$ cat src/rtl/gate_stim_seq_if.sv
// gate_stim_seq_if: run control, AND-gate operands/results and status for the stimulus sequencer
interface gate_stim_seq_if;
    logic       start, abort, a, b, c1, c2, busy, done;
    logic [1:0] vec_idx;
    logic [7:0] err_cnt;
    modport master(output start, abort, c1, c2, input a, b, busy, done, vec_idx, err_cnt);
    modport slave(input start, abort, c1, c2, output a, b, busy, done, vec_idx, err_cnt);
endinterface

$ cat src/rtl/gate_stim_seq.sv
// gate_stim_seq: drives Gray-ordered AND vectors and counts mismatching gate responses
module gate_stim_seq #(
    parameter int HOLD_CYCLES = 1,
    parameter int LOOPS       = 1
) (
    input logic           clk,
    input logic           rst,
    gate_stim_seq_if.slave bus
);
    typedef enum logic [1:0] {IDLE, DRIVE, FIN} state_t;
    state_t     state_q, state_d;
    logic [1:0] vec_q, vec_d;
    logic [7:0] hold_q, hold_d, loop_q, loop_d, err_q, err_d;
    logic       a_w, b_w, mism;
    assign a_w = vec_q[1] ^ vec_q[0];
    assign b_w = vec_q[1];
    assign mism = (bus.c1 != (a_w & b_w)) || (bus.c2 != (a_w & b_w));
    assign bus.a = a_w;
    assign bus.b = b_w;
    assign bus.vec_idx = vec_q;
    assign bus.err_cnt = err_q;
    assign bus.busy = state_q == DRIVE;
    assign bus.done = state_q == FIN;
    // next-state: vector stepping, hold/loop counting, saturating error count
    always_comb begin
        state_d = state_q;
        vec_d   = vec_q;
        hold_d  = hold_q;
        loop_d  = loop_q;
        err_d   = err_q;
        case (state_q)
            IDLE: if (bus.start && !bus.abort) begin
                state_d = DRIVE;
                vec_d   = '0;
                hold_d  = '0;
                loop_d  = '0;
                err_d   = '0;
            end
            DRIVE: if (bus.abort) begin
                state_d = IDLE;
                vec_d   = '0;
                hold_d  = '0;
                loop_d  = '0;
            end else if (hold_q == 8'(HOLD_CYCLES - 1)) begin
                err_d  = (mism && err_q != 8'hff) ? err_q + 8'd1 : err_q;
                hold_d = '0;
                vec_d  = vec_q + 2'd1;
                if (vec_q == 2'd3) begin
                    state_d = (loop_q == 8'(LOOPS - 1)) ? FIN : DRIVE;
                    loop_d  = loop_q + 8'd1;
                end
            end else begin
                hold_d = hold_q + 8'd1;
            end
            FIN: state_d = IDLE;
            default: state_d = IDLE;
        endcase
    end
    // state register with synchronous reset taking priority over everything
    always_ff @(posedge clk) begin
        if (rst) begin
            state_q <= IDLE;
            vec_q   <= '0;
            hold_q  <= '0;
            loop_q  <= '0;
            err_q   <= '0;
        end else begin
            state_q <= state_d;
            vec_q   <= vec_d;
            hold_q  <= hold_d;
            loop_q  <= loop_d;
            err_q   <= err_d;
        end
    end
endmodule

$ cat src/flat_wrapper.sv
// flat-port wrapper written by rule: the top's interface ports become plain ports
module gate_stim_seq_flat 
#(
    parameter int HOLD_CYCLES = 1,
    parameter int LOOPS       = 1
)
  (clk, rst, bus_start, bus_abort, bus_c1, bus_c2, bus_a, bus_b, bus_busy, bus_done, bus_vec_idx, bus_err_cnt);
  gate_stim_seq_if bus_i ();
  input logic clk;
  input logic rst;
  input wire logic [$bits(bus_i.start)-1:0] bus_start;
  input wire logic [$bits(bus_i.abort)-1:0] bus_abort;
  input wire logic [$bits(bus_i.c1)-1:0] bus_c1;
  input wire logic [$bits(bus_i.c2)-1:0] bus_c2;
  output wire logic [$bits(bus_i.a)-1:0] bus_a;
  output wire logic [$bits(bus_i.b)-1:0] bus_b;
  output wire logic [$bits(bus_i.busy)-1:0] bus_busy;
  output wire logic [$bits(bus_i.done)-1:0] bus_done;
  output wire logic [$bits(bus_i.vec_idx)-1:0] bus_vec_idx;
  output wire logic [$bits(bus_i.err_cnt)-1:0] bus_err_cnt;
  assign bus_i.start = bus_start;
  assign bus_i.abort = bus_abort;
  assign bus_i.c1 = bus_c1;
  assign bus_i.c2 = bus_c2;
  assign bus_a = bus_i.a;
  assign bus_b = bus_i.b;
  assign bus_busy = bus_i.busy;
  assign bus_done = bus_i.done;
  assign bus_vec_idx = bus_i.vec_idx;
  assign bus_err_cnt = bus_i.err_cnt;
  gate_stim_seq #(.HOLD_CYCLES(HOLD_CYCLES), .LOOPS(LOOPS)) u_core (.clk(clk), .rst(rst), .bus(bus_i));
endmodule
$ cat config.mk
export PLATFORM = asap7
export DESIGN_NAME = gate_stim_seq_flat
export DESIGN_NICKNAME = d
export VERILOG_FILES = /design/src/rtl/gate_stim_seq_if.sv /design/src/rtl/gate_stim_seq.sv /design/src/flat_wrapper.sv
export SDC_FILE = /design/constraint.sdc
export NUM_CORES = 1
export LEC_CHECK = 0
export ABC_AREA = 1
export BUFFER_PORTS_ARGS = -buffer_cell BUFx2_ASAP7_75t_R
export CORE_ASPECT_RATIO = 0.7
export CORE_MARGIN = 2
export CORE_UTILIZATION = 57
export CORNER = WC
export DETAILED_ROUTE_END_ITERATION = 10
export GPL_TIMING_DRIVEN = 0
export PLACE_DENSITY = 0.77
export REMOVE_ABC_BUFFERS = 1
export SYNTH_ARGS = -nofsm -noshare
export SYNTH_HDL_FRONTEND = slang
export SYNTH_SLANG_ARGS = --single-unit
export TNS_END_PERCENT = 50
$ cat constraint.sdc
# times in ps, capacitances in fF
create_clock -name clk -period 1047 [get_ports clk]
set_input_delay 157.05 -clock clk [delete_from_list [all_inputs] [get_ports clk]]
set_output_delay 157.05 -clock clk [all_outputs]
set_load 3 [all_outputs]
==> run metrics, run 1 <==
GR peak layer M2; height of the die 9.92 um; Die Span X about 12 um; commonest non-fill, non-tap cell in the layout NAND2x1; multi-input logic area ~18 um2; vias in the first global route roughly 1.8k; clk_skew about 9.5 ps; DR pass1 iterations 3; VDD IR-drop max between 0.5 and 0.6 mV; synth unique cells 28; # IOs 20; H-tree Lvls 1; reg2reg start u_core.state_q[0]$_SDFFE_PP0P_; CORE AREA 47.5 um2; Post-Route WL around 490 um; Clock transition at path regs around 74 ps; Port Buffer Count 19; Total GRT Usage about 5%; Iter 0 DRT Violations 57; first-pass GRT wire length roughly 820 um; CP max stage cell DFFHQNx1; die area between 100 and 150 um2; Num CTS Buffers 3; Starting Density around three fifths; ANT nets after route 0; DRC Markers 0; share of cells above drive strength 1 between 20% and 30%; global routing usage on M3 just under 9%; antenna cells 0; WP data required approximately 1100 ps; syn_area_per_cell between 0.1 and 0.15 um2; fill count 264; Placer Congestion between 0.5 and 0.6; flop2flop setup slack 421 ps; CTS sink cnt 28; vias per inst approximately 6.5; sequential element share of the synthesized area approximately 29%; cell area after synthesis 28.5 um2; Worst Reg-to-Reg Cells 9; TNS Setup 0 ps; CP Data Arrival Time between 600 and 700 ps; Pwr Density 1450 nW/um2; Cells after DPL around 300; wire per inst around 1.6 um; hpwl dp approximately 370 um; fin crit period 626 ps; CP top delay family simple AND/OR/NAND/NOR gates; Setup Viol. Count Final 0; M2 Wirelength 226 um; Critical path buffers and inverters 3; Leakage about 370 nW; post-CTS setup buffer count 0; min-delay src u_core.hold_q[3]$_SDFFE_PP0P_; CP max stage delay about 120 ps; unrepaired setup endpoints after global routing no; crit start category register; M3 WL 219 um; Setup crit end kind register; most frequent cells in the layout NAND2x1 (37), INVx1 (31), DFFHQNx1 (28), NOR2x1 (26), AOI21x1 (23); Worst Path Max Fanout 12; post-route cell area between 30 and 40 um2; Slew HR approximately 37%; hold buffer count at CTS 0; # rows 21; Final period util between 50% and 60%; FF+latch count, synth 28; max-cap violation count 0; vias post-DR 1959; largest net degree at the start of global routing 22; Final Hold Viols 0; CTS max path bufs 2; later-pin clock latency in the skew report between 70 and 80 ps; Post-DP Area a little over 30 um2; Non-Filler Instances 301; M4 usage 1.54%; GRT overflow 0; grt M2 use 12.8%; DR WL M4 36 um; outcome finished, final reports clean; Synth warnings 1; cells resized by post-CTS repair 0; CP Cell Sequence NAND2x1, AOI21x1, NOR2x1, BUFx6f, BUFx6f, INVx1, NOR3x1, NAND2x1, AND3x1; Hold Path Depth 1; Area Overhead vs Synth 8.59%; Crit Path Class reg -> reg; worst-margin pin slew approximately 200 ps; Fmax achieved 1600 MHz; Root Buffer BUFx2; CTS tree built; reg-to-reg endpoint u_core.hold_q[5]$_SDFFE_PP0P_; Worst setup startpoint u_core.state_q[0]$_SDFFE_PP0P_; Worst Hold Endpoint u_core.hold_q[3]$_SDFFE_PP0P_; Reg area 8.16 um2; Final Max Slew Viols 0; min-delay worst type reg -> reg; Final Net Count around 270; Synth Instances around 240
how the worst max path moves through the flow:
| stage | to | depth (start not counted) |
|---|---|---|
| floorplan | u_core.hold_q[6]$_SDFFE_PP0P_ | 8 |
| global placement | u_core.hold_q[6]$_SDFFE_PP0P_ | 9 |
| detailed placement | u_core.hold_q[6]$_SDFFE_PP0P_ | 9 |
| CTS | u_core.hold_q[6]$_SDFFE_PP0P_ | 8 |
| global route | u_core.hold_q[5]$_SDFFE_PP0P_ | 9 |
| finish | u_core.hold_q[5]$_SDFFE_PP0P_ | 9 |
logic make-up after synthesis:
logic type             Yosys count  synth area share, %
AND/OR/NAND/NOR                114                 39.9
buffers and inverters           43                 7.83
XOR/XNOR                         3                 1.69
flip-flops                      28                 28.6
AO/OA/AOI/OAI                   56                 21.9
power by group:
group | switching (mW) | leakage (nW) | internal (mW)
logic | 0.00620 | 299 | 0.00288
registers | 0.000502 | 70.7 | 0.0252
clock network | 0.00729 | 2.83 | 0.00234
total | 0.0140 | 373 | 0.0304
Yosys cell counts (all sizes together):
| cell | instances | area [um2] |
|---|---|---|
| NOR2 | 29 | 2.71 |
| OR2 | 2 | 0.175 |
| AOI21 | 23 | 2.68 |
| AND3 | 16 | 1.40 |
| AO21 | 9 | 0.787 |
| NAND2 | 38 | 3.38 |
| XOR2 | 3 | 0.481 |
| AOI211 | 1 | 0.175 |
| OA21 | 6 | 0.612 |
| AND2 | 10 | 0.933 |
| AO22 | 1 | 0.131 |
| DFFHQN | 28 | 8.16 |
| OAI21 | 14 | 1.63 |
| INV | 34 | 1.56 |
| BUF | 9 | 0.671 |
| OA211 | 1 | 0.117 |
| OR5 | 1 | 0.117 |
| AO32 | 1 | 0.117 |
| NAND3 | 10 | 1.74 |
| OR3 | 5 | 0.437 |
| NOR3 | 3 | 0.481 |
final cells by class:
cell class | instances | share of cell area (%)
sequential | 28 | 26.4
inverter | 34 | 5.04
tap | 42 | 3.96
multi-input combinational | 173 | 58.5
clock buffer | 3 | 0.707
timing repair buffer | 21 | 5.42
routing by layer:
layer / up-vias / part of all wire [%]
M7: - / 0
M6: 0 / 0
M5: 0 / 2.0
M4: 16 / 7.3
M3: 91 / 44
M2: 1036 / 46
M1: 816 / -
stage by stage:
step | power, mW | hold WS [ps] | setup slack, ps | util, %
floorplan | 0.0336 | 81.6 | 398 | -
global placement | 0.0356 | 84.6 | 276 | 64.1
detailed placement | 0.0356 | 86.0 | 275 | 64.1
CTS | 0.0443 | 84.5 | 346 | 64.6
global route | 0.0460 | 87.1 | 403 | 65.2
finish | 0.0448 | 84.1 | 421 | 65.2
state kept, by name, summed over array words and instances, names as in the netlist:
register and cells:
u_core.loop_q 8, u_core.state_q 2, u_core.hold_q 8, u_core.bus.vec_idx 2, u_core.bus.err_cnt 8
No activity file was read; power rests on OpenSTA's default activity.
==> inputs of run 2 (changes only) <==
Clock period 1047 ps to 641 ps, I/O delays scaled along.
==> run 2 against run 1 <==
Compared with the run above: non-clock buffer count is 2 lower; cell area is 0.71% lower; final cell count is 0.66% lower; global-route usage hardly changed; critical path depth is 1 lower; utilization is 0.46 points lower; worst setup slack worse by 330 ps; power is 61% higher; via count is 2.1% lower; sequential share of layout area is 0.19 points higher; first-iteration DRC count is 8.8% lower; clock skew is 0.84 ps lower; critical path type unchanged; critical endpoint is now u_core.hold_q[6]$_SDFFE_PP0P_.
==> run metrics, run 2 (same netlist as run 1, synthesis figures left out) <==
cells resized by post-CTS repair 2; WP data required approximately 700 ps; commonest non-fill, non-tap cell in the layout NAND2x1; M2 Wirelength 224 um; Worst Path Max Fanout 21; Iter 0 DRT Violations 52; Setup Viol. Count Final 0; hpwl dp between 300 and 400 um; Final Net Count roughly 270; M3 WL about 220 um; # rows 21; wire per inst 1.64 um; TNS Setup 0 ps; Port Buffer Count 19; CP Data Arrival Time 608 ps; DR WL M4 a little over 30 um; Crit Path Class reg -> reg; unrepaired setup endpoints after global routing no; Pwr Density around 2300 nW/um2; Setup crit end kind register; CORE AREA roughly 47 um2; Final period util between 80% and 90%; antenna cells 0; post-route cell area 30.7 um2; later-pin clock latency in the skew report 77 ps; die area 123 um2; vias in the first global route roughly 1.8k; Slew HR between 40 and 50%; Cells after DPL between 200 and 300; hold buffer count at CTS 0; Tot Pwr approximately 0.072 mW; Total GRT Usage 4.93%; Area Overhead vs Synth 7.83%; max-cap violation count 0; Leakage roughly 370 nW; worst-margin pin slew 169 ps; CTS sink cnt 28; Non-Filler Instances between 200 and 300; Die Span X about 12 um; Final Hold Viols 0; # IOs 20; first-pass GRT wire length about 800 um; min-delay worst type in -> reg; Placer Congestion about 0.55; Fmax achieved approximately 1800 MHz; outcome finished, final reports clean; Post-DP Area around 30 um2; fin crit period 552 ps; H-tree Lvls 1; Root Buffer BUFx2; clk_skew 8.66 ps; Clock transition at path regs between 70 and 80 ps; crit start category register; DRC Markers 0; fill count about 270; most frequent cells in the layout NAND2x1 (37), INVx1 (30), DFFHQNx1 (28), NOR2x1 (25), AOI21x1 (23); VDD IR-drop max ~0.86 mV; post-CTS setup buffer count 0; ANT nets after route 0; Num CTS Buffers 3; largest net degree at the start of global routing 22; Post-Route WL 489 um; DR pass1 iterations 3; share of cells above drive strength 1 between 20% and 30%; max layer used M5; height of the die ~10 um; vias per inst approximately 6.4; vias post-DR approximately 1.9k; flop2flop setup slack about 89 ps; Starting Density approximately three fifths; GRT overflow 0; Final Max Slew Viols 0; CTS tree built; CTS max path bufs 2
[run 2: path summary, 6_finish.rpt]
path                                        from                            endpoint  depth (start not counted)
setup / recovery  u_core.state_q[0]$_SDFFE_PP0P_       u_core.hold_q[6]$_SDFFE_PP0P_                          8
hold / removal                               rst  u_core.bus.err_cnt[4]$_SDFFE_PP0P_                          2
setup reg to reg  u_core.state_q[0]$_SDFFE_PP0P_       u_core.hold_q[6]$_SDFFE_PP0P_                          8
hold reg to reg    u_core.hold_q[3]$_SDFFE_PP0P_       u_core.hold_q[3]$_SDFFE_PP0P_                          1
[run 2: area by class of cell]
type	count	area [um2]	share of cell area (%)
inverter	34	1.57	5.12
multi-input combinational	173	18.2	59.1
clock buffer	3	0.219	0.712
timing repair buffer	19	1.39	4.51
sequential	28	8.16	26.6
tap	42	1.22	3.98
[run 2: report_power, final]
part           internal, mW  leakage [nW]  switching [mW]  total [mW]
sequential           0.0411          70.7        0.000823      0.0420
clock               0.00382          2.83          0.0117      0.0156
combinational       0.00404           294          0.0100      0.0144
total                0.0490           368          0.0226      0.0720
[run 2: routing by layer]
layer,vias to the layer above,global-route usage [%]
M1,812,-
M2,1005,12.7
M3,85,8.78
M4,16,1.54
M5,0,1.00
M6,0,0
M7,-,0
[run 2: critical path, cell delays in order, from the launching register on]
cell      delay (ps)
DFFHQNx1         120
NAND2x1           45
AOI21x1           36
NOR2x2            90
INVx2             90
NOR3x1            52
NAND2x1           34
AND2x2            40
NOR2x1            16
[run 2: metrics by stage]
stage | setup WS, ps | utilization [%] | hold slack, ps
after global placement | -68.8 | 64.1 | 84.6
final | 89.2 | 64.8 | 73.7
after CTS | 94.9 | 64.8 | 72.5
after detailed placement | -70.0 | 64.1 | 86.0
after global routing | 70.1 | 64.8 | 73.8
after floorplan | 43.5 | - | 81.6
==> inputs of run 3 (changes only) <==
Settings changed: CTS_BUF_LIST from default to BUFx16f_ASAP7_75t_R.
==> run 3 against run 2 <==
Compared with the run above: clock skew fell by 6.2 ps; final cell count up 0.67%; die area stayed put; non-clock buffer count rose by 2; critical endpoint is now u_core.hold_q[5]$_SDFFE_PP0P_; largest cell class unchanged; highest routed layer unchanged.
==> run metrics, run 3 (same netlist as run 1, synthesis figures left out) <==
Final period util 83.4%; CORE AREA ~47 um2; min-delay worst type reg -> reg; Final Max Slew Viols 0; DRC Markers 0; Die Span X approximately 12 um; Pwr Density approximately 3100 nW/um2; CTS tree built; Port Buffer Count 19; vias in the first global route around 1.8k; pre-CTS setup slack -70.0 ps; post-route cell area around 32 um2; Area Overhead vs Synth 11.3%; commonest non-fill, non-tap cell in the layout NAND2x1; CTS max path bufs 2; CP top delay family simple AND/OR/NAND/NOR gates; multi-input logic area between 15 and 20 um2; Slew HR 47.2%; # rows 21; Fmax achieved 1870 MHz; Worst Path Max Fanout 12; Clock transition at path regs ~17 ps; hold slack final between 80 and 90 ps; later-pin clock latency in the skew report slightly above 50 ps; max-cap violation count 0; Switching Fraction between 20 and 30%; unrepaired setup endpoints after global routing no; Final Net Count 267; P_sw roughly 0.025 mW; DR pass1 iterations 4; fill count 258; Setup crit end kind register; Num CTS Buffers 3; Tot Pwr a little under 0.1 mW; VDD IR-drop max ~1.5 mV; CP max stage delay between 100 and 150 ps; wire per inst 1.64 um; vias post-DR 1953; ANT nets after route 0; fin crit period about 530 ps; most frequent cells in the layout NAND2x1 (37), INVx1 (30), DFFHQNx1 (28), NOR2x1 (26), AOI21x1 (23); Iter 0 DRT Violations 60; combinational fraction of design power about 16%; clk_skew between 2 and 2.5 ps; flop2flop setup slack 106 ps; Root Buffer BUFx16f; WP data required 673 ps; height of the die 9.92 um; Reg area approximately 8 um2; sequential share of power between 40% and 50%; CP Cell Sequence NAND2x1, AOI21x1, NOR2x1, BUFx6f, BUFx6f, INVx2, NOR3x1, NAND2x1, AND3x1; antenna cells 0; Final Hold Viols 0; CTS sink cnt 28; crit start category register; outcome finished, final reports clean; Clk pwr share between 40% and 50%; Final Worst Setup Slack around 110 ps; Critical path buffers and inverters 3; H-tree Lvls 1; worst-margin pin slew around 170 ps; die area between 100 and 150 um2; hpwl dp 372 um; Total GRT Usage about 5.0%; GRT overflow 0; Crit Path Class reg -> reg; largest net degree at the start of global routing 22; Placer Congestion 0.553; share of cells above drive strength 1 around a fifth; P_int between 0.07 and 0.08 mW; # IOs 20; first-pass GRT wire length 821 um; Setup Viol. Count Final 0; CP max stage cell DFFHQNx1; Leakage about 390 nW; Post-DP Area approximately 30 um2; CP Data Arrival Time 567 ps; hold buffer count at CTS 0; vias per inst approximately 6.5; Starting Density 60.1%; Post-Route WL approximately 490 um
run 3: area by class of cell:
class	instances	area share, %
inverters	34	4.97
multi-input cells	173	57.1
flip-flops and latches	28	25.7
well taps	42	3.86
repair buffers	21	5.29
clock buffers	3	3.03
run 3: power by group through the flow:
stage | Sequential, mW | Combinational (mW) | Clock (mW)
final | 0.0426 | 0.0152 | 0.0394
after global routing | 0.0426 | 0.0159 | 0.0410
after CTS | 0.0426 | 0.0143 | 0.0396
after detailed placement | 0.0437 | 0.0142 | 0
after global placement | 0.0437 | 0.0142 | 0
after floorplan | 0.0436 | 0.0111 | 0
run 3: what timing repair did:
action | 4_1_cts | 5_1_grt
resized for setup | 1 | 0
hold endpoints to repair | 0 | 0
endpoints found under the setup margin | 3 | 0
setup buffers | 0 | 0
run 3: worst paths after layout:
kind / from / endpoint / cells past startpoint
min: u_core.hold_q[3]$_SDFFE_PP0P_ / u_core.hold_q[3]$_SDFFE_PP0P_ / 1
max reg2reg: u_core.state_q[0]$_SDFFE_PP0P_ / u_core.hold_q[5]$_SDFFE_PP0P_ / 9
min reg2reg: u_core.hold_q[3]$_SDFFE_PP0P_ / u_core.hold_q[3]$_SDFFE_PP0P_ / 1
max: u_core.state_q[0]$_SDFFE_PP0P_ / u_core.hold_q[5]$_SDFFE_PP0P_ / 9
run 3: routing by layer:
layer	vias up	GRT usage [%]	routed length, um
M1	816	-	-
M2	1031	12.9	226
M3	90	8.63	224
M4	16	1.54	33
M5	0	1.10	10
M6	0	0	0
M7	-	0	0
run 3: worst register-to-register path, stage by stage, from the launching register on:
cell	delay (ps)
DFFHQNx1	103
NAND2x1	32
AOI21x1	36
NOR2x1	52
BUFx6f	50
BUFx6f	38
INVx2	56
NOR3x1	62
NAND2x1	41
AND3x1	44
run 3: stage by stage:
| stage | utilization, % | instances | TNS (ps) |
|---|---|---|---|
| 2_1_floorplan | - | 235 | 0 |
| 3_3_place_gp | 64.1 | 296 | -212 |
| 3_5_place_dp | 64.1 | 296 | -210 |
| 4_1_cts | 66.2 | 299 | 0 |
| 5_1_grt | 66.8 | 301 | 0 |
| 6_report | 66.8 | 301 | 0 |
